### src/rtl/core_run_ctrl_if.sv
// -----------------------------------------------------------------------------
// core_run_ctrl_if
// Command channel into the core run controller.
//
// Handshake: a command transfers on a rising clk edge where cmd_valid_i and
// cmd_ready_o are both 1. The controller keeps cmd_ready_o at 1, so every
// strobe is accepted and acts on that same edge. The master holds cmd_op_i
// and cmd_data_i stable whenever cmd_valid_i is 1.
//
// Signals:
//   cmd_valid_i  master -> slave  command strobe
//   cmd_ready_o  slave  -> master command accepted (always 1)
//   cmd_op_i     master -> slave  3-bit opcode
//   cmd_data_i   master -> slave  32-bit operand (breakpoint address)
// -----------------------------------------------------------------------------
interface core_run_ctrl_if;
  logic        cmd_valid_i;
  logic        cmd_ready_o;
  logic [2:0]  cmd_op_i;
  logic [31:0] cmd_data_i;

  modport master (
    output cmd_valid_i,
    output cmd_op_i,
    output cmd_data_i,
    input  cmd_ready_o
  );

  modport slave (
    input  cmd_valid_i,
    input  cmd_op_i,
    input  cmd_data_i,
    output cmd_ready_o
  );
endinterface

### src/rtl/core_run_ctrl.sv
// -----------------------------------------------------------------------------
// core_run_ctrl
// Run/halt/step controller for a simple core. Gates the core with a
// registered enable, stops on a PC breakpoint, single-steps one retire,
// and detects program completion (jump-to-self below FINISH_LIMIT), at
// which point it captures x10 and parks in FINISHED until reset.
//
// Ports:
//   clk, rst_n      clock (rising edge), asynchronous active-low reset
//   cmd             command channel (slave modport of core_run_ctrl_if)
//   pc_i, instr_i   PC / encoding of the instruction retiring this cycle
//   retire_i        one instruction retires (ignored while core_en_o=0)
//   result_i        live value of x10
//   core_en_o       core advance enable (registered)
//   state_o         0 HALTED, 1 RUNNING, 2 STEPPING, 3 FINISHED
//   halt_cause_o    0 NONE, 1 CMD, 2 BP, 3 STEP, 4 FINISH
//   cycle_cnt_o     enabled cycles, saturating
//   retire_cnt_o    enabled retires, saturating
//   result_o        x10 captured at finish
//   done_o          sticky finish flag
// -----------------------------------------------------------------------------
module core_run_ctrl #(
  parameter logic [31:0] FINISH_LIMIT = 32'h0000_0020,
  parameter logic [31:0] FINISH_INSTR = 32'h0000_006f,
  parameter bit          BOOT_RUN     = 1'b1
) (
  input  logic                  clk,
  input  logic                  rst_n,
  core_run_ctrl_if.slave        cmd,
  input  logic [31:0]           pc_i,
  input  logic [31:0]           instr_i,
  input  logic                  retire_i,
  input  logic [31:0]           result_i,
  output logic                  core_en_o,
  output logic [1:0]            state_o,
  output logic [2:0]            halt_cause_o,
  output logic [31:0]           cycle_cnt_o,
  output logic [31:0]           retire_cnt_o,
  output logic [31:0]           result_o,
  output logic                  done_o
);

  typedef enum logic [1:0] {
    ST_HALTED   = 2'd0,
    ST_RUNNING  = 2'd1,
    ST_STEPPING = 2'd2,
    ST_FINISHED = 2'd3
  } state_e;

  typedef enum logic [2:0] {
    CAUSE_NONE   = 3'd0,
    CAUSE_CMD    = 3'd1,
    CAUSE_BP     = 3'd2,
    CAUSE_STEP   = 3'd3,
    CAUSE_FINISH = 3'd4
  } cause_e;

  localparam logic [2:0] OP_RUN     = 3'd1;
  localparam logic [2:0] OP_HALT    = 3'd2;
  localparam logic [2:0] OP_STEP    = 3'd3;
  localparam logic [2:0] OP_SET_BP  = 3'd4;
  localparam logic [2:0] OP_CLR_BP  = 3'd5;
  localparam logic [2:0] OP_CLR_CNT = 3'd6;

  localparam logic [31:0] CNT_MAX    = 32'hFFFF_FFFF;
  localparam state_e      BOOT_STATE = BOOT_RUN ? ST_RUNNING : ST_HALTED;

  state_e      state_q, state_d;
  cause_e      cause_q, cause_d;
  logic        core_en_q, core_en_d;
  logic        bp_en_q, bp_en_d;
  logic [31:0] bp_addr_q, bp_addr_d;
  logic        bp_skip_q, bp_skip_d;
  logic        done_q, done_d;
  logic [31:0] result_q, result_d;
  logic [31:0] cycle_cnt_q, cycle_cnt_d;
  logic [31:0] retire_cnt_q, retire_cnt_d;

  logic cmd_acc;
  logic cmd_run, cmd_halt, cmd_step, cmd_set_bp, cmd_clr_bp, cmd_clr_cnt;
  logic retire_eff, finish_hit, bp_hit, step_done;

  assign cmd.cmd_ready_o = 1'b1;
  assign cmd_acc         = cmd.cmd_valid_i & cmd.cmd_ready_o;

  assign cmd_run     = cmd_acc && (cmd.cmd_op_i == OP_RUN);
  assign cmd_halt    = cmd_acc && (cmd.cmd_op_i == OP_HALT);
  assign cmd_step    = cmd_acc && (cmd.cmd_op_i == OP_STEP);
  assign cmd_set_bp  = cmd_acc && (cmd.cmd_op_i == OP_SET_BP);
  assign cmd_clr_bp  = cmd_acc && (cmd.cmd_op_i == OP_CLR_BP);
  assign cmd_clr_cnt = cmd_acc && (cmd.cmd_op_i == OP_CLR_CNT);

  // A retire only counts while the core is actually enabled.
  assign retire_eff = retire_i & core_en_q;
  assign finish_hit = retire_eff && (pc_i < FINISH_LIMIT) && (instr_i == FINISH_INSTR);
  // bp_skip_q exempts the first retire after leaving HALTED so a resume
  // sitting on the breakpoint PC can get past it.
  assign bp_hit     = (state_q == ST_RUNNING) && retire_eff && bp_en_q &&
                      (pc_i == bp_addr_q) && !bp_skip_q;
  assign step_done  = (state_q == ST_STEPPING) && retire_eff;

  // Next-state and datapath update.
  always_comb begin
    state_d      = state_q;
    cause_d      = cause_q;
    bp_en_d      = bp_en_q;
    bp_addr_d    = bp_addr_q;
    bp_skip_d    = bp_skip_q;
    done_d       = done_q;
    result_d     = result_q;
    cycle_cnt_d  = cycle_cnt_q;
    retire_cnt_d = retire_cnt_q;

    // Counters: clear beats increment; saturate instead of wrapping.
    if (cmd_clr_cnt) begin
      cycle_cnt_d  = '0;
      retire_cnt_d = '0;
    end else if (core_en_q) begin
      if (cycle_cnt_q != CNT_MAX) cycle_cnt_d = cycle_cnt_q + 32'd1;
      if (retire_i && (retire_cnt_q != CNT_MAX)) retire_cnt_d = retire_cnt_q + 32'd1;
    end

    if (retire_eff) bp_skip_d = 1'b0;

    // Breakpoint programming is frozen once the program has finished.
    if (state_q != ST_FINISHED) begin
      if (cmd_set_bp) begin
        bp_en_d   = 1'b1;
        bp_addr_d = cmd.cmd_data_i;
      end else if (cmd_clr_bp) begin
        bp_en_d = 1'b0;
      end
    end

    // Priority inside the enabled states: FINISH > BP > STEP > HALT.
    case (state_q)
      ST_HALTED: begin
        if (cmd_run) begin
          state_d   = ST_RUNNING;
          cause_d   = CAUSE_NONE;
          bp_skip_d = 1'b1;
        end else if (cmd_step) begin
          state_d   = ST_STEPPING;
          cause_d   = CAUSE_NONE;
          bp_skip_d = 1'b1;
        end
      end
      ST_RUNNING: begin
        if (finish_hit) begin
          state_d  = ST_FINISHED;
          cause_d  = CAUSE_FINISH;
          done_d   = 1'b1;
          result_d = result_i;
        end else if (bp_hit) begin
          state_d = ST_HALTED;
          cause_d = CAUSE_BP;
        end else if (cmd_halt) begin
          state_d = ST_HALTED;
          cause_d = CAUSE_CMD;
        end
      end
      ST_STEPPING: begin
        if (finish_hit) begin
          state_d  = ST_FINISHED;
          cause_d  = CAUSE_FINISH;
          done_d   = 1'b1;
          result_d = result_i;
        end else if (step_done) begin
          state_d = ST_HALTED;
          cause_d = CAUSE_STEP;
        end else if (cmd_halt) begin
          state_d = ST_HALTED;
          cause_d = CAUSE_CMD;
        end
      end
      default: begin
        // FINISHED: only reset leaves this state.
      end
    endcase

    core_en_d = (state_d == ST_RUNNING) || (state_d == ST_STEPPING);
  end

  always_ff @(posedge clk or negedge rst_n) begin
    if (!rst_n) begin
      state_q      <= BOOT_STATE;
      cause_q      <= CAUSE_NONE;
      core_en_q    <= BOOT_RUN;
      bp_en_q      <= 1'b0;
      bp_addr_q    <= '0;
      bp_skip_q    <= 1'b0;
      done_q       <= 1'b0;
      result_q     <= '0;
      cycle_cnt_q  <= '0;
      retire_cnt_q <= '0;
    end else begin
      state_q      <= state_d;
      cause_q      <= cause_d;
      core_en_q    <= core_en_d;
      bp_en_q      <= bp_en_d;
      bp_addr_q    <= bp_addr_d;
      bp_skip_q    <= bp_skip_d;
      done_q       <= done_d;
      result_q     <= result_d;
      cycle_cnt_q  <= cycle_cnt_d;
      retire_cnt_q <= retire_cnt_d;
    end
  end

  assign core_en_o    = core_en_q;
  assign state_o      = state_q;
  assign halt_cause_o = cause_q;
  assign cycle_cnt_o  = cycle_cnt_q;
  assign retire_cnt_o = retire_cnt_q;
  assign result_o     = result_q;
  assign done_o       = done_q;

endmodule
### src/flat_wrapper.sv
// flat-port wrapper written by rule: the top's interface ports become plain ports
module core_run_ctrl_flat 
#(
  parameter logic [31:0] FINISH_LIMIT = 32'h0000_0020,
  parameter logic [31:0] FINISH_INSTR = 32'h0000_006f,
  parameter bit          BOOT_RUN     = 1'b1
)
  (clk, rst_n, pc_i, instr_i, retire_i, result_i, core_en_o, state_o, halt_cause_o, cycle_cnt_o, retire_cnt_o, result_o, done_o, cmd_cmd_valid_i, cmd_cmd_op_i, cmd_cmd_data_i, cmd_cmd_ready_o);
  core_run_ctrl_if cmd_i ();
  input  logic clk;
  input  logic rst_n;
  input  logic [31:0] pc_i;
  input  logic [31:0] instr_i;
  input  logic retire_i;
  input  logic [31:0] result_i;
  output logic core_en_o;
  output logic [1:0] state_o;
  output logic [2:0] halt_cause_o;
  output logic [31:0] cycle_cnt_o;
  output logic [31:0] retire_cnt_o;
  output logic [31:0] result_o;
  output logic done_o;
  input wire logic [$bits(cmd_i.cmd_valid_i)-1:0] cmd_cmd_valid_i;
  input wire logic [$bits(cmd_i.cmd_op_i)-1:0] cmd_cmd_op_i;
  input wire logic [$bits(cmd_i.cmd_data_i)-1:0] cmd_cmd_data_i;
  output wire logic [$bits(cmd_i.cmd_ready_o)-1:0] cmd_cmd_ready_o;
  assign cmd_i.cmd_valid_i = cmd_cmd_valid_i;
  assign cmd_i.cmd_op_i = cmd_cmd_op_i;
  assign cmd_i.cmd_data_i = cmd_cmd_data_i;
  assign cmd_cmd_ready_o = cmd_i.cmd_ready_o;
  core_run_ctrl #(.FINISH_LIMIT(FINISH_LIMIT), .FINISH_INSTR(FINISH_INSTR), .BOOT_RUN(BOOT_RUN)) u_core (.clk(clk), .rst_n(rst_n), .cmd(cmd_i), .pc_i(pc_i), .instr_i(instr_i), .retire_i(retire_i), .result_i(result_i), .core_en_o(core_en_o), .state_o(state_o), .halt_cause_o(halt_cause_o), .cycle_cnt_o(cycle_cnt_o), .retire_cnt_o(retire_cnt_o), .result_o(result_o), .done_o(done_o));
endmodule
### config.mk
export PLATFORM = asap7
export DESIGN_NAME = core_run_ctrl_flat
export DESIGN_NICKNAME = d
export VERILOG_FILES = /design/src/rtl/core_run_ctrl_if.sv /design/src/rtl/core_run_ctrl.sv /design/src/flat_wrapper.sv
export SDC_FILE = /design/constraint.sdc
export NUM_CORES = 1
export LEC_CHECK = 0
export ABC_AREA = 1
export BUFFER_PORTS_ARGS = -buffer_cell BUFx2_ASAP7_75t_R
export CORE_ASPECT_RATIO = 0.7
export CORE_MARGIN = 0.75
export CORE_UTILIZATION = 40
export CORNER = BC
export DETAILED_ROUTE_END_ITERATION = 8
export PLACE_DENSITY = 0.72
export SLEW_MARGIN = 30
export SYNTH_ARGS = -nofsm -noshare
export SYNTH_HDL_FRONTEND = slang
export SYNTH_SLANG_ARGS = --single-unit
export TNS_END_PERCENT = 50
### constraint.sdc
# times in ps, capacitances in fF
create_clock -name clk -period 360 [get_ports clk]
set_clock_uncertainty 20 [all_clocks]
set_input_delay 72 -clock clk [delete_from_list [all_inputs] [get_ports clk]]
set_output_delay 72 -clock clk [all_outputs]
set_load 2 [all_outputs]
### asap7_excerpts/config.mk
# From asap7/config.mk (excerpt)
# A value set with ?= is a default, which the design's own settings replace.
export DONT_USE_CELLS          = *x1p*_ASAP7* *xp*_ASAP7*
export DONT_USE_CELLS          += SDF* ICG*
export MIN_ROUTING_LAYER       ?= M2
export MIN_CLK_ROUTING_LAYER   ?= M4
export MAX_ROUTING_LAYER       ?= M7
### asap7_excerpts/tech.lef
# From asap7/lef/asap7_tech_1x_201209.lef (excerpt)
LAYER M1
  TYPE ROUTING ;
  DIRECTION VERTICAL ;
  PITCH 0.036 ;
  WIDTH 0.018 ;
END M1
LAYER M2
  TYPE ROUTING ;
  DIRECTION HORIZONTAL ;
  WIDTH 0.018 ;
  PITCH 0.045 0.036 ;
END M2
LAYER M3
  TYPE ROUTING ;
  DIRECTION VERTICAL ;
  PITCH 0.036 ;
  WIDTH 0.018 ;
END M3
LAYER M4
  TYPE ROUTING ;
  DIRECTION HORIZONTAL ;
  PITCH 0.048 ;
  WIDTH 0.024 ;
END M4
LAYER M5
  TYPE ROUTING ;
  DIRECTION VERTICAL ;
  PITCH 0.048 ;
  WIDTH 0.024 ;
END M5
LAYER M6
  TYPE ROUTING ;
  DIRECTION HORIZONTAL ;
  PITCH 0.064 ;
  WIDTH 0.032 ;
END M6
LAYER M7
  TYPE ROUTING ;
  DIRECTION VERTICAL ;
  PITCH 0.064 ;
  WIDTH 0.032 ;
  TYPE ROUTING ;
  DIRECTION VERTICAL ;
END M7
# From asap7/lef/asap7sc7p5t_28_R_1x_220121a.lef (excerpt)
SITE asap7sc7p5t
  CLASS CORE ;
  SIZE 0.054 BY 0.270 ;
END asap7sc7p5t
### asap7_excerpts/setRC.tcl
# From asap7/setRC.tcl (excerpt)
# kohm/um and fF/um, for estimates until the routed wires are extracted.
set_layer_rc -layer M2 -resistance 4.62311E-02 -capacitance 1.84542E-01
set_layer_rc -layer M3 -resistance 3.63251E-02 -capacitance 1.53955E-01
set_layer_rc -layer M4 -resistance 2.03083E-02 -capacitance 1.89434E-01
set_layer_rc -layer M5 -resistance 1.93005E-02 -capacitance 1.71593E-01
set_layer_rc -layer M6 -resistance 1.18619E-02 -capacitance 1.76146E-01
set_layer_rc -layer M7 -resistance 1.25311E-02 -capacitance 1.47030E-01
set_wire_rc -signal -resistance 3.23151E-02 -capacitance 1.73323E-01
set_wire_rc -clock -resistance 5.13971E-02 -capacitance 1.44549E-01
### asap7_excerpts/cells.lib
/* Parts of the Liberty data used for synthesis and timing (excerpt, values as in the source).
   Cells: for some kinds of gate, the type with the most total area after synthesis of the first
   run. It also covers part of the worst setup path after layout of the first run. Delay tables are
   given for some arcs of that path, cut to the rows and columns near its slews and loads. Units and
   nominal conditions, the same in each file, are given once. Other cells, attributes and tables are
   omitted. */
/* asap7/lib/NLDM/asap7sc7p5t_AO_RVT_FF_nldm_211120.lib.gz */
library (asap7sc7p5t_AO_RVT_FF_nldm_211120) {
  delay_model : table_lookup;
  capacitive_load_unit (1,ff);
  leakage_power_unit : "1pW";
  time_unit : "1ps";
  voltage_unit : "1V";
  nom_temperature : 0;
  nom_voltage : 0.77;
  operating_conditions (PVT_0P77V_0C) {
    process : 1;
    temperature : 0;
    voltage : 0.77;
  }
  lu_table_template (delay_template_7x7_x1) {
    variable_1 : input_net_transition;
    variable_2 : total_output_net_capacitance;
  }
  cell (AO21x1_ASAP7_75t_R) {
    area : 0.08748;
    leakage_power () {
      value : 82.0151;
    }
    pin (Y) {
      direction : output;
      function : "(A1 * A2) + (B)";
      max_capacitance : 46.08;
    }
    pin (A1) {
      direction : input;
      capacitance : 0.620008;
      rise_capacitance : 0.620008;
      fall_capacitance : 0.611597;
    }
    pin (A2) {
      direction : input;
      capacitance : 0.634173;
      rise_capacitance : 0.634173;
      fall_capacitance : 0.634001;
    }
    pin (B) {
      direction : input;
      capacitance : 0.634463;
      rise_capacitance : 0.626818;
      fall_capacitance : 0.634463;
    }
  }
  cell (AOI21x1_ASAP7_75t_R) {
    area : 0.11664;
    pin (Y) {
      direction : output;
      function : "(!A1 * !B) + (!A2 * !B)";
      max_capacitance : 23.04;
      timing () {
        related_pin : "A2";
        timing_sense : negative_unate;
        timing_type : combinational;
        cell_rise (delay_template_7x7_x1) {
          index_1 ("20, 40, 80");
          index_2 ("1.44, 2.88, 5.76");
          values ( \
            "12.7651, 16.7629, 24.143", \
            "15.8286, 20.4805, 28.7235", \
            "20.3459, 26.1667, 36.0269" \
          );
        }
      }
    }
    pin (A1) {
      direction : input;
      capacitance : 1.23979;
      rise_capacitance : 1.22328;
      fall_capacitance : 1.23979;
    }
    pin (A2) {
      direction : input;
      capacitance : 1.08977;
      rise_capacitance : 1.08884;
      fall_capacitance : 1.08977;
    }
    pin (B) {
      direction : input;
      capacitance : 1.24162;
      rise_capacitance : 1.24162;
      fall_capacitance : 1.23913;
    }
  }
}
/* asap7/lib/NLDM/asap7sc7p5t_SIMPLE_RVT_FF_nldm_211120.lib.gz */
library (asap7sc7p5t_SIMPLE_RVT_FF_nldm_250407) {
  lu_table_template (delay_template_7x7) {
    variable_1 : input_net_transition;
    variable_2 : total_output_net_capacitance;
  }
  cell (NAND2x1_ASAP7_75t_R) {
    area : 0.08748;
    cell_leakage_power : 73.0228;
    leakage_power () {
      value : 73.0228;
    }
    pin (Y) {
      direction : output;
      function : "(!A) + (!B)";
      max_capacitance : 46.08;
      timing () {
        related_pin : "A";
        timing_sense : negative_unate;
        timing_type : combinational;
        cell_rise (delay_template_7x7) {
          index_1 ("10, 20, 40");
          index_2 ("2.88, 5.76");
          values ( \
            "15.3268, 23.0008", \
            "18.764, 26.4519", \
            "24.8797, 33.49" \
          );
        }
      }
    }
    pin (A) {
      direction : input;
      capacitance : 1.07898;
      rise_capacitance : 1.07898;
      fall_capacitance : 1.04531;
    }
    pin (B) {
      direction : input;
      capacitance : 1.08055;
      rise_capacitance : 1.07894;
      fall_capacitance : 1.08055;
    }
  }
  cell (NOR2x1_ASAP7_75t_R) {
    area : 0.08748;
    cell_leakage_power : 45.8729;
    leakage_power () {
      value : 45.8729;
    }
    pin (Y) {
      direction : output;
      function : "(!A * !B)";
      max_capacitance : 46.08;
    }
    pin (A) {
      direction : input;
      capacitance : 1.08944;
      rise_capacitance : 1.05275;
      fall_capacitance : 1.08944;
    }
    pin (B) {
      direction : input;
      capacitance : 1.10419;
      rise_capacitance : 1.10419;
      fall_capacitance : 1.10223;
    }
  }
  cell (NOR2x2_ASAP7_75t_R) {
    area : 0.1458;
    pin (Y) {
      direction : output;
      function : "(!A * !B)";
      max_capacitance : 92.16;
      timing () {
        related_pin : "A";
        timing_sense : negative_unate;
        timing_type : combinational;
        cell_fall (delay_template_7x7) {
          index_1 ("20, 40, 80, 160");
          index_2 ("1.44, 2.88, 5.76");
          values ( \
            "10.7156, 13.02, 16.8879", \
            "13.7775, 16.8085, 21.8272", \
            "17.9366, 21.8517, 28.4557", \
            "23.6692, 28.6913, 37.2894" \
          );
        }
      }
    }
    pin (A) {
      direction : input;
      capacitance : 2.10831;
      rise_capacitance : 2.03878;
      fall_capacitance : 2.10831;
    }
    pin (B) {
      direction : input;
      capacitance : 2.22658;
      rise_capacitance : 2.22658;
      fall_capacitance : 2.22236;
    }
  }
}
/* asap7/lib/NLDM/asap7sc7p5t_SEQ_RVT_FF_nldm_220123.lib */
library (asap7sc7p5t_SEQ_RVT_FF_nldm_220123) {
  lu_table_template (delay_template_7x7) {
    variable_1 : input_net_transition;
    variable_2 : total_output_net_capacitance;
  }
  cell (DFFASRHQNx1_ASAP7_75t_R) {
    area : 0.37908;
    leakage_power () {
      value : 190.671;
    }
    pin (QN) {
      direction : output;
      function : "IQN";
      max_capacitance : 46.08;
      timing () {
        related_pin : "CLK";
        timing_sense : non_unate;
        timing_type : rising_edge;
        cell_rise (delay_template_7x7) {
          index_1 ("10, 20, 40");
          index_2 ("2.88, 5.76");
          values ( \
            "47.8334, 57.5094", \
            "50.5411, 60.2201", \
            "54.4694, 64.1477" \
          );
        }
      }
    }
    pin (CLK) {
      direction : input;
      capacitance : 0.503152;
      rise_capacitance : 0.503152;
      fall_capacitance : 0.502958;
    }
    pin (D) {
      direction : input;
      capacitance : 0.623429;
      rise_capacitance : 0.623429;
      fall_capacitance : 0.620511;
    }
    pin (RESETN) {
      direction : input;
      capacitance : 0.802909;
      rise_capacitance : 0.802909;
      fall_capacitance : 0.800303;
    }
    pin (SETN) {
      direction : input;
      capacitance : 1.16446;
      rise_capacitance : 1.16211;
      fall_capacitance : 1.16446;
    }
    ff (IQN,IQNN) {
      clear : "!SETN";
      clocked_on : "CLK";
      next_state : "!D";
      preset : "!RESETN";
    }
  }
}
=== Yosys cells after proc, flatten, opt, wreduce, memory -nomap -nowiden ===
Cells that the tools add are included.

* Bits in registers: 137
* Input port bits: 135

* $add $sub $neg: 2
* Order comparisons: 1
* Eq/ne operators: 16
* Muxes and demuxes: 28
* Bitwise logic cells: 1
* Reduce and logical (&&, ||, !) cells: 29

{| class="wikitable"
|+ Operators with widths
! kind !! count
|-
| 2-to-1 mux 32 bit || 6
|-
| adder 32 x 1 -> 32 bit (second input constant) || 2
|-
| inequality test 32 bit (second input constant) || 2
|-
| equality test 32 bit || 1
|-
| equality test 32 x 7 -> 1 bit (second input constant) || 1
|-
| < comparator 32 x 6 -> 1 bit (second input constant) || 1
|-
| 2-to-1 mux 3 bit || 7
|-
| logical AND 1 bit || 14
|-
| 2-to-1 mux 2 bit || 7
|-
| AND reduction 2 bit || 6
|-
| equality test 3 bit (second input constant) || 3
|-
| case mux 3 bit (3 select lines) || 1
|-
| nonzero test 2 bit || 4
|-
| equality test 3 x 2 -> 1 bit (second input constant) || 2
|-
| 2-to-1 mux 1 bit || 6
|-
| case mux 2 bit (3 select lines) || 1
|-
| equality test 2 x 1 -> 1 bit (second input constant) || 2
|-
| equality test 2 bit (second input constant) || 2
|-
| equality test 3 x 1 -> 1 bit (second input constant) || 1
|-
| inequality test 3 x 1 -> 1 bit (second input constant) || 1
|-
| nonzero test 3 bit || 1
|-
| logical NOT 2 bit || 1
|-
| inequality test 2 bit (second input constant) || 1
|-
| OR reduction 2 bit || 1
|-
| other kinds (3) || 3
|}

=== Depth between registers and ports, before layout ===
Gate-level depths: netlist of the first run.

* Depth after elaboration: 10
* Depth in mapped cells: 11
* Depth with buffers taken out: 10

=== Worst setup path before layout of the first run ===
OpenSTA, ideal clock, no wires.

* Kind: flip-flop to flip-flop
* From: register u_core.retire_cnt_q[0] (netlist: u_core.retire_cnt_o[0])
* To: register u_core.retire_cnt_q[13] (netlist: u_core.retire_cnt_o[13])
* Library setup time: 15.0 ps
* Arrival: 255.2 ps
* Path slack: 69.8 ps
* Stages on the path, launching flop included: 11
* Buffers on the path: 0
* Period minus slack after synthesis: 290.2 ps
* Path through: DFFASRHQNx1 > NOR2x2 > NAND2x1 > NOR2x2 > NAND3x2 > NOR3x2 > AOI21x1 > NOR2x2 > INVx1 > NAND2x1 > AOI21x1

* Longest elaborated chain between the ends: 4
* Elaborated cells on any way between the ends: 8
* Those cells by class: add/sub (1); eq/ne (1); mux (3); reduce/logical (3)

{| class="wikitable"
|+ RTL lines
! element !! RTL line !! RTL
|-
| start, declared || core_run_ctrl.sv:77 || <nowiki>logic [31:0] retire_cnt_q, retire_cnt_d;</nowiki>
|-
| start signal, assigned || core_run_ctrl.sv:206 || <nowiki>retire_cnt_q <= retire_cnt_d;</nowiki>
|-
| adder 32 x 1 -> 32 bit or inequality test 32 bit (tied branches) || core_run_ctrl.sv:120 || <nowiki>if (retire_i && (retire_cnt_q != CNT_MAX)) retire_cnt_d = retire_cnt_q + 32'd1;</nowiki>
|-
| 2-to-1 mux 32 bit or logical AND 1 bit (tied branches) || core_run_ctrl.sv:120 ||
|-
| 2-to-1 mux 32 bit or nonzero test 2 bit (tied branches) || -- ||
|-
| 2-to-1 mux 32 bit or AND reduction 2 bit (tied branches) || -- ||
|}

Several ways; a longest one is shown, not always the timed one. The select of a mux whose other input is x is not followed.
A chain may end at the register's enable or synchronous reset.

=== Worst setup path in the final report of the first run ===
* From: register u_core.retire_cnt_q[0] (netlist: u_core.retire_cnt_o[0])
* To: register u_core.retire_cnt_q[26] (netlist: u_core.retire_cnt_o[26])

Same word-level chain as after synthesis.

=== Use of the excerpt's cells after synthesis of the first run ===
{| class="wikitable"
|+ Cells by type
! library cell !! count !! area of all instances (um2)
|-
| DFFASRHQNx1 || 137 || 51.934
|-
| NOR2x1 || 201 || 17.583
|-
| NAND2x1 || 102 || 8.923
|-
| AO21x1 || 84 || 7.348
|-
| AOI21x1 || 43 || 5.016
|-
| NOR2x2 || 5 || 0.729
|-
| types not in the excerpt (26) || 387 || 35.415
|-
| total || 959 || 126.948
|}

=== Slew, load and delay along the final worst setup path of the first run ===
Extracted parasitics: loads include the wires, and delays are computed at the effective capacitance, not at the whole load.

* Kind: flip-flop to flip-flop
* Clock arrival at the launching flip-flop: 59.1 ps

{| class="wikitable"
|+ Arc by arc
! library cell !! timing arc !! edges !! input wire delay (ps) !! input transition (ps) !! load capacitance (fF) !! arc delay (ps) !! arrival at the output (ps)
|-
| DFFASRHQNx1 || CLK to QN || rise to rise || 0.0 || 10.7 || 5.17 || 55.4 || 114.5
|-
| NOR2x2 || A to Y || rise to fall || 0.6 || 42.0 || 4.86 || 20.4 || 135.5
|-
| NAND2x1 || A to Y || fall to rise || 0.2 || 24.2 || 4.45 || 24.0 || 159.7
|-
| NOR2x2 || B to Y || rise to fall || 0.9 || 34.6 || 10.12 || 24.5 || 185.1
|-
| NAND3x2 || A to Y || fall to rise || 0.8 || 34.9 || 6.51 || 23.5 || 209.5
|-
| NOR3x2 || A to Y || rise to fall || 1.2 || 33.2 || 8.68 || 23.0 || 233.7
|-
| AOI21x1 || A2 to Y || fall to rise || 1.8 || 33.1 || 3.69 || 21.3 || 256.9
|-
| BUFx6f || A to Y || rise to rise || 0.2 || 29.9 || 31.84 || 25.0 || 282.0
|-
| NAND2x1 || B to Y || rise to fall || 12.2 || 53.7 || 4.40 || 23.3 || 317.5
|-
| OAI21x1 || A2 to Y || fall to rise || 0.4 || 33.6 || 0.66 || 12.2 || 330.2
|-
| AND2x2 || A to Y || rise to rise || 0.1 || 17.0 || 0.83 || 15.8 || 346.0
|}

* Arrival: 346.1 ps
* Required time: 383.0 ps
* Path slack: 36.9 ps

==> key figures, run 1 <==
GRT
  • Vias in the first global route: 8898
  • Largest net degree at the start of global routing: 63
  • GRT Util Overall: 9.148%
  • Gr ovfl total: 0
  • First-pass GRT wire length: 4343 um

Synthesis
  • Largest cells by area after synthesis: DFFASRHQNx1 (41%), NOR2x1 (14%), NAND2x1 (7.0%), AO21x1 (5.8%), XOR2x2 (4.8%)
  • Top-area cell type share of the netlist area: roughly 41%
  • Post-Syn Instances: 959
  • Top-count cell post-synth: NOR2x1
  • Cell area after synthesis: between 100 and 150 um2
  • Top cells by count, synth: NOR2x1 (201), DFFASRHQNx1 (137), INVx1 (136)
  • Synth warnings: 1
  • Synth unique cells: 32
  • Synth Register Bits: 137
  • Mean post-synth cell area: between 0.1 and 0.15 um2
  • Synth area leader: DFFASRHQNx1
  • Most common flop cell mapped by yosys: DFFASRHQNx1
  • Async set or reset register ratio after synthesis: 100.0%
  • Post-synthesis sequential area ratio: 40.91%

Placement
  • Dpl ws: 42.01 ps
  • GP Congestion: just under 0.6
  • Placed insts: about 1400
  • Final HPWL DP: around 2200 um
  • Port buffer count: 237

Power and ir drop
  • Pwr dens: 14890 mW/mm2
  • LEAKAGE: 0.08679 uW
  • Max IR drop VDD: 6.269 mV

Detailed routing
  • Vias/cell: 6.501
  • DR DRC count: 0
  • Drt first-iter violations: 191
  • DR vias: 9472
  • Pre-antenna DRT Iters: 3
  • Final ANT Viol Nets: 0
  • Final WL: 2765 um
  • Routed WL per cell: around 1.9 um

Layout
  • # nets final: 1471
  • Core Util, Final: 51.57%
  • Antenna cell count: 0
  • Share of cells above drive strength 1: 28.17%
  • Final std cells w/o fill: 1457
  • Area Overhead vs Synth: 26.01%

Die
  • Die area: 373.9 um2
  • Row cnt: 54
  • Chip width: approximately 23 um
  • Ports: ~240
  • Die H: 16.40 um
  • Core area: 310.2 um2
  • Starting Density: 40.92%

CTS
  • Worst skew pair latency: about 60 ps
  • CTS tree: done
  • Register clock-pin slew on the reported worst setup and hold paths: approximately 11 ps
  • CTS sink count: between 100 and 150
  • Inserted Clock Buffers: 17
  • Max Root-Sink Buffers: 2
  • Root buffer cell: BUFx8
  • H-tree depth: 4
  • Post-CTS setup buffers: 0

Min path
  • HP Start: cmd_cmd_data_i[7]
  • Hold WC Path Type: input pin to register

Job
  • Max Cap Viol: 0

Timing
  • Slew HR: 54.57%
  • Unrepaired setup endpoints after global routing: no
  • Peak Freq: 3095 MHz
  • TNS Setup: 0 ps
  • Fin crit share: 89.74%
  • Final Hold Violating Endpoints: 0
  • Worst-Margin Slew: 145.4 ps
  • Tmin final: 323.1 ps
  • Final setup viols: 0
  • Final setup margin: 36.94 ps
  • Slew Viols, Final: 0

Critical path
  • CP startpoint kind: register
  • R2R Path Start: u_core.retire_cnt_o[0]
  • CP required: 383 ps
  • Crit-path max FO: 27
  • CP peak stage delay: 55 ps
  • CP Cell Sequence: NOR2x2 > NAND2x1 > NOR2x2 > NAND3x2 > NOR3x2 > AOI21x1 > BUFx6f > NAND2x1 > OAI21x1 > AND2x2
  • Endpoint class of the critical path: register
  • Slowest cell on the critical path: DFFASRHQNx1
  • Worst EP arrival: 346 ps
  • Critical path origin: u_core.retire_cnt_o[0]
  • Crit Path Class: register to register

Status
  • Status: complete, no violations
==> final timing paths <==
check	to	slack [ps]	cells after the start
worst max register to register	u_core.retire_cnt_o[26]	37	10
worst min-delay path	u_core.bp_addr_q[7]	4	2
worst max-delay path	u_core.retire_cnt_o[26]	37	10
max in group asynchronous	u_core.bp_addr_q[4]	228	3
worst min register to register	u_core.done_o	19	1
min in group asynchronous	u_core.halt_cause_o[0]	14	2
==> cells by family (layout without fill, tap and decap cells) <==
kind of cell    Yosys count  count (layout)  share of synthesized area [%]
buf+inv                 172             425                          6.765
other cells               1             138                        0.03446
flops                   137             137                          40.91
xor+xnor                 38              38                          4.801
simple gates            426             426                          32.33
compound gates          185             185                          15.16
==> power by group <==
part,internal [uW],switching [uW],total (uW)
clock,479,296,774
sequential,623,128,751
combinational,377,480,856
==> worst max-delay path: cells and delay by family, from the launching register on <==
family	cells	cell delay [ps]
buffers and inverters	1	25
DFF	1	55
AOI/OAI and AO/OA	2	34
and+or+nand+nor	7	155
==> state kept, by name (all words and copies together), names as in the netlist, 2 cells and up <==
register             count
u_core.bp_addr_q        32
u_core.result_o         32
u_core.halt_cause_o      3
u_core.state_o           2
u_core.cycle_cnt_o      32
u_core.retire_cnt_o     32
==> metrics by stage <==
stage	power [uW]	instance area, um2	hold slack [ps]
floorplan	1417	132.9	16.03
global placement	1613	152.8	17.56
detailed placement	1621	152.8	18.16
CTS	2397	160.0	1.168
global route	2464	160.0	1.481
finish	2381	160.0	3.767
==> repair_timing <==
item,CTS,global route
resized for setup,0,0
endpoints found under the hold margin,3,0
hold buffers,1,0
==> area by class of cell <==
| cell class | count | area [um2] |
|---|---|---|
| Inverter | 141 | 6.269 |
| Clock inverter | 12 | 1.298 |
| Clock buffer | 20 | 5.788 |
| Multi-Input combinational cell | 649 | 66.50 |
| Fill cell | 1624 | 150.2 |
| Tap cell | 108 | 3.149 |
| Tie cell | 138 | 6.036 |
| Sequential cell | 137 | 51.93 |
| Timing Repair Buffer | 252 | 19.00 |
==> placed cells by master, fill, tap and decap left out, types with 24 or more instances in the layout <==
cell and count:
AO21x1 84, AND2x2 29, OAI21x1 44, DFFASRHQNx1 137
NAND2x1 102, AOI21x1 43, INVx1 135, BUFx2 238
XOR2x2 38, TIEHIx1 138, AND3x1 25, NOR2x1 199
NAND3x1 24
==> per-layer routing <==
layer / track usage [%] / vias to the layer above / routed length (um)
M1: - / 3624 / -
M2: 22.37 / 5116 / 1126
M3: 16.07 / 586 / 1204
M4: 4.357 / 146 / 323
M5: 2.596 / 0 / 110
M6: 0 / 0 / 0
M7: 0 / - / 0
(Power assumes the default switching activity.)
==> inputs of run 2 (changes only) <==
--- a/config.mk
+++ b/config.mk
@@ -14,4 +14,5 @@
 export DETAILED_ROUTE_END_ITERATION = 8
 export PLACE_DENSITY = 0.72
+export RECOVER_POWER = 100
 export SLEW_MARGIN = 30
 export SYNTH_ARGS = -nofsm -noshare
--- a/constraint.sdc
+++ b/constraint.sdc
@@ -4,3 +4,3 @@
 set_input_delay 72 -clock clk [delete_from_list [all_inputs] [get_ports clk]]
 set_output_delay 72 -clock clk [all_outputs]
-set_load 2 [all_outputs]
+set_load 10 [all_outputs]
==> run 2 against run 1 <==
  * Worst hold slack about the same
  * Register-to-register slack worse by 12 ps
  * Clock power about the same
  * Sequential power barely moved
  * Non-clock buffer count unchanged
  * Total power grew 9.1%
  * Sequential share of layout area rose by 0.12 points
  * Critical path type unchanged
  * Largest cell class unchanged
==> key figures, run 2 (synthesis gave the netlist of run 1 again) <==
Status
  • Status: complete, no violations

Power and ir drop
  • Max IR drop VDD: 8.534 mV (+36%)
  • Tot Pwr: 2598 uW (+9.1%)
  • Pwr dens: 16300 mW/mm2 (+9.5%)
  • LEAKAGE: 0.08630 uW (-0.56%)

GRT
  • First-pass GRT wire length: 4343 um (unchanged)
  • Vias in the first global route: 8898 (unchanged)
  • Gr ovfl total: 0 (unchanged)
  • GRT Util Overall: 9.148% (unchanged)
  • Largest net degree at the start of global routing: 63 (unchanged)

Critical path
  • Slowest cell on the critical path: DFFASRHQNx1
  • CP delay by family, top: simple AND/OR/NAND/NOR gates
  • Worst EP arrival: 358 ps (+12 ps)
  • CP required: 383 ps (about the same)
  • Crit path buffers/inverters: 1 (unchanged)
  • CP startpoint kind: register
  • Endpoint class of the critical path: register
  • CP Cell Sequence: NOR2x1 > NAND2x1 > NOR2x2 > NAND3x1 > NOR2x2 > NAND3x1 > OAI21x1 > BUFx6f > OR2x2 > AOI21x1
  • Crit-path max FO: 23 (-15%)
  • CP peak stage delay: 52 ps (-3 ps)
  • Crit Path Class: register to register

CTS
  • Post-CTS sizing: 0 (unchanged)
  • Register clock-pin slew on the reported worst setup and hold paths: 11 ps (about the same)
  • Inserted Clock Buffers: 17 (unchanged)
  • H-tree depth: 4 (unchanged)
  • Post-CTS setup buffers: 0 (unchanged)
  • Hold_buf cts: 1 (unchanged)
  • Max Root-Sink Buffers: 2 (unchanged)
  • CTS sink count: 137 (unchanged)
  • Worst skew pair latency: 60 ps (about the same)
  • Root buffer cell: BUFx8
  • CTS tree: done

Layout
  • Final std cells w/o fill: 1457 (unchanged)
  • Antenna cell count: 0 (unchanged)
  • # nets final: 1471 (unchanged)
  • Cell area after layout: 159.4 um2 (-0.36%)
  • Commonest non-fill, non-tap cell in the layout: BUFx2
  • Share of cells above drive strength 1: 27.72% (-0.44 points)
  • Fillers: 1634 (+0.62%)
  • Most frequent cells in the layout: BUFx2 (244), NOR2x1 (201), TIEHIx1 (138)
  • Area Overhead vs Synth: 25.57%

Die
  • Starting Density: 40.92% (unchanged)
  • Row cnt: 54 (unchanged)
  • Core area: 310.2 um2 (unchanged)
  • Die H: 16.40 um (unchanged)
  • Die area: 373.9 um2 (unchanged)
  • Ports: 239 (unchanged)
  • Chip width: 22.79 um (unchanged)

Placement
  • Placed insts: 1424 (unchanged)
  • Port buffer count: 237 (unchanged)
  • Final HPWL DP: 2169 um (unchanged)
  • GP Congestion: 0.5764 (unchanged)
  • DP Area: 152.8 um2 (unchanged)

Detailed routing
  • Drt first-iter violations: 180 (-5.8%)
  • DR vias: 9440 (-0.34%)
  • Routed WL per cell: 1.902 um (+0.22%)
  • DR DRC count: 0 (unchanged)
  • Pre-antenna DRT Iters: 3 (unchanged)
  • Final WL: 2771 um (+0.22%)
  • Final ANT Viol Nets: 0 (unchanged)
  • Vias/cell: 6.479 (-0.34%)

Timing
  • TNS Setup: 0 ps (unchanged)
  • Worst-Margin Slew: 242.1 ps (+96.69 ps)
  • Tmin final: 335.0 ps (+11.97 ps)
  • Slew Viols, Final: 0 (unchanged)
  • Slew HR: 24.36% (-30 points)
  • Final setup viols: 0 (unchanged)
  • Peak Freq: 2985 MHz (-3.6%)
  • Unrepaired setup endpoints after global routing: no
  • Fin crit share: 93.06% (+3.3 points)
  • Final Hold Violating Endpoints: 0 (unchanged)

Min path
  • Hold WC Path Type: input pin to register

Job
  • Max Cap Viol: 0 (unchanged)
run 2: changes by cell type in the layout (fill, tap and decap cells not counted):
cell     before  now
BUFx2       238  244
BUFx3         8    3
INVx1       135  137
NAND3x1      24   26
NAND3x2       3    1
NOR2x1      199  201
NOR2x2        7    5
BUFx6f        7    6
INVx2         5    4
INVx3         4    3
run 2: through the flow:
| stage | setup slack [ps] | util (%) | hold WS, ps |
|---|---|---|---|
| final | 24.97 | 51.39 | 3.725 |
| after CTS | 43.41 | 51.57 | 1.168 |
| after global routing | 14.23 | 51.39 | 1.481 |
| after global placement | 45.71 | 49.26 | 17.56 |
| after floorplan | 52.19 | - | 16.03 |
| after detailed placement | 42.01 | 49.26 | 18.16 |
run 2: cell type report:
type	count	area (um2)	share of cell area (%)
timing repair buffer	252	18.85	11.83
tap	108	3.149	1.976
inverter	141	6.226	3.906
clock buffer	20	5.788	3.631
tie	138	6.036	3.787
clock inverter	12	1.298	0.8140
sequential	137	51.93	32.58
multi-input combinational	649	66.12	41.48
run 2: report_power, final:
part | switching [uW] | internal, uW | leakage, uW | total [uW]
logic | 696 | 378 | 0.0641 | 1070
clock network | 295 | 479 | 0.00662 | 774
registers | 126 | 624 | 0.0156 | 750
run 2: path summary, 6_finish.rpt:
check | start | end | slack [ps] | depth (start not counted)
max reg2reg | u_core.cycle_cnt_o[4] | u_core.cycle_cnt_o[10] | 25 | 10
min reg2reg | u_core.done_o | u_core.done_o | 19 | 1
max | u_core.cycle_cnt_o[4] | u_core.cycle_cnt_o[10] | 25 | 10
max in group asynchronous | rst_n | u_core.bp_addr_q[4] | 167 | 3
min in group asynchronous | rst_n | u_core.halt_cause_o[0] | 21 | 2
min | cmd_cmd_data_i[7] | u_core.bp_addr_q[7] | 4 | 2
run 2: metal layers:
layer / global-route usage [%] / wire length, um
M7: 0 / 0
M6: 0 / 0
M5: 2.596 / 109
M4: 4.357 / 325
M3: 16.07 / 1209
M2: 22.37 / 1126
==> inputs of run 3 (changes only) <==
Settings changed: CORE_ASPECT_RATIO 0.7 to 1.5.
==> run 3 against run 2 <==
  * Worst hold slack got worse by 1.3 ps
  * Count of clock-buffer cells in the layout up 4
  * Combinational power hardly changed
  * Critical endpoint is now u_core.cycle_cnt_o[0]
==> key figures, run 3 (synthesis gave the netlist of run 1 again) <==
Status
  • Status: complete, no violations

Timing
  • Unrepaired setup endpoints after global routing: no
  • Fin crit share: 91.44% (-1.6 points)
  • Tmin final: 329.2 ps (-5.829 ps)
  • Slew Viols, Final: 0 (unchanged)
  • Peak Freq: 3038 MHz (+1.8%)
  • Slew HR: 47.10% (+23 points)
  • Final setup margin: 30.80 ps (+5.829 ps)
  • Final Hold Violating Endpoints: 0 (unchanged)
  • Worst-Margin Slew: 169.3 ps (-72.78 ps)
  • Final setup viols: 0 (unchanged)
  • TNS Setup: 0 ps (unchanged)

CTS
  • Post-CTS setup buffers: 0 (unchanged)
  • Post-CTS sizing: 0 (unchanged)
  • CTS sink count: 137 (unchanged)
  • Root buffer cell: BUFx8
  • H-tree depth: 4 (unchanged)
  • Worst skew pair latency: 62 ps (+2 ps)
  • Max Root-Sink Buffers: 2 (unchanged)
  • Register clock-pin slew on the reported worst setup and hold paths: 11 ps (about the same)
  • CTS tree: done
  • Inserted Clock Buffers: 17 (unchanged)
  • Hold_buf cts: 0 (-1)

Detailed routing
  • Drt first-iter violations: 181 (+0.56%)
  • Final WL: 2764 um (-0.25%)
  • WL M4: 231 um (-29%)
  • Routed WL per cell: 1.824 um (-4.1%)
  • DR DRC count: 0 (unchanged)
  • M2 WL: 934 um (-17%)
  • WL M3: 1471 um (+22%)
  • DR vias: 9237 (-2.2%)
  • Final ANT Viol Nets: 0 (unchanged)
  • Pre-antenna DRT Iters: 4 (+1)
  • Vias/cell: 6.097 (-5.9%)

Critical path
  • R2R Path Start: u_core.cycle_cnt_o[1]
  • CP startpoint kind: register
  • CP endpoint: u_core.cycle_cnt_o[0]
  • Crit Path Class: register to register
  • Worst EP arrival: 351 ps (-8 ps)
  • R2R Setup Slk: 31 ps (+6 ps)
  • CP peak stage delay: 49 ps (-3 ps)
  • Slowest cell on the critical path: DFFASRHQNx1
  • Crit-path max FO: 17 (-26%)
  • Endpoint class of the critical path: register
  • R2R cell count: 10 (unchanged)
  • CP required: 382 ps (-2 ps)
  • Worst R2R End: u_core.cycle_cnt_o[0]
  • CP Cell Sequence: NOR2x1 > NAND2x2 > NOR2x2 > NAND3x1 > NOR2x2 > NAND3x1 > OAI21x1 > BUFx3 > XOR2x2 > NOR2x1
  • Critical path origin: u_core.cycle_cnt_o[1]

Placement
  • Final HPWL DP: 2212 um (+2.0%)
  • GP Congestion: 0.5638 (-2.2%)
  • Port buffer count: 237 (unchanged)
  • Dpl ws: 53.73 ps (+11.72 ps)
  • DP Area: 154.5 um2 (+1.1%)
  • Placed insts: 1479 (+3.9%)

Power and ir drop
  • Pwr dens: 16280 mW/mm2 (-0.11%)
  • Max IR drop VDD: 6.899 mV (-19%)
  • LEAKAGE: 0.08635 uW (about the same)

Min path
  • HP Start: cmd_cmd_data_i[8]
  • Hold WC Path Type: input pin to register

Die
  • Row cnt: 80 (+48%)
  • Chip width: 16.05 um (-30%)
  • Die H: 23.32 um (+42%)
  • Die area: 374.1 um2 (about the same)
  • Ports: 239 (unchanged)
  • Starting Density: 40.46% (-0.46 points)
  • Core area: 313.8 um2 (+1.1%)

Layout
  • Final std cells w/o fill: 1515 (+4.0%)
  • Cell area after layout: 161.1 um2 (+1.0%)
  • Antenna cell count: 0 (unchanged)
  • Commonest non-fill, non-tap cell in the layout: BUFx2
  • Fillers: 1670 (+2.2%)
  • Most frequent cells in the layout: BUFx2 (251), NOR2x1 (202), TIEHIx1 (138)
  • Share of cells above drive strength 1: 27.90% (+0.17 points)
  • # nets final: 1477 (+0.41%)
  • Area Overhead vs Synth: 26.87%

Job
  • Max Cap Viol: 0 (unchanged)

GRT
  • Gr ovfl total: 0 (unchanged)
  • Vias in the first global route: 9163 (+3.0%)
  • Largest net degree at the start of global routing: 49 (-22%)
  • First-pass GRT wire length: 4462 um (+2.7%)
  • GRT Util Overall: 9.307% (+0.16 points)
-- run 3: changes by cell type in the layout (fill, tap and decap cells not counted), sizes merged --
cell	change
BUF	+10
CKINVDC	-1
INV	-3
-- run 3: layer usage --
layer / GRT usage (%) / part of all wire (%)
M7: 0 / 0
M6: 0 / 0
M5: 3.140 / 4.6
M4: 3.813 / 8.4
M3: 20.45 / 53
M2: 17.96 / 34
-- run 3: critical path: cells and delay by family (launching register included) --
family,cells,cell delay [ps]
AOI/OAI and AO/OA,1,23
buffers and inverters,1,38
and+or+nand+nor,7,147
xor gates and xnor gates,1,29
DFF,1,49
-- run 3: power breakdown --
group          internal [uW]  total [uW]  switching [uW]  leakage (uW)
combinational            379        1080             699        0.0639
sequential               624         748             124        0.0156
clock                    518         796             279       0.00689
-- run 3: cell type report --
cell class,instances,area [um2],area share [%]
clock inverters,8,0.6998,0.4345
repair buffers,258,19.06,11.83
clock buffers,24,6.444,4.001
tie cells,138,6.036,3.748
multi-input cells,649,66.00,40.98
inverters,141,6.226,3.865
well taps,160,4.666,2.897
flip-flops and latches,137,51.93,32.24
-- run 3: how the worst min path moves through the flow --
stage | cells past startpoint | end | slack [ps]
2_1_floorplan | 1 | u_core.done_o | 16
3_3_place_gp | 1 | u_core.done_o | 18
3_5_place_dp | 1 | u_core.done_o | 18
4_1_cts | 2 | u_core.bp_addr_q[10] | 0.5
5_1_grt | 2 | u_core.bp_addr_q[8] | 0.1
6_report | 2 | u_core.bp_addr_q[8] | 2
-- run 3: through the flow --
stage | utilization (%) | hold slack (ps) | power [uW]
floorplan | - | 16.03 | 1636
detailed placement | 49.23 | 18.08 | 1845
global placement | 49.23 | 17.61 | 1836
CTS | 51.51 | 0.4508 | 2645
finish | 51.33 | 2.468 | 2622
global route | 51.33 | 0.1020 | 2704
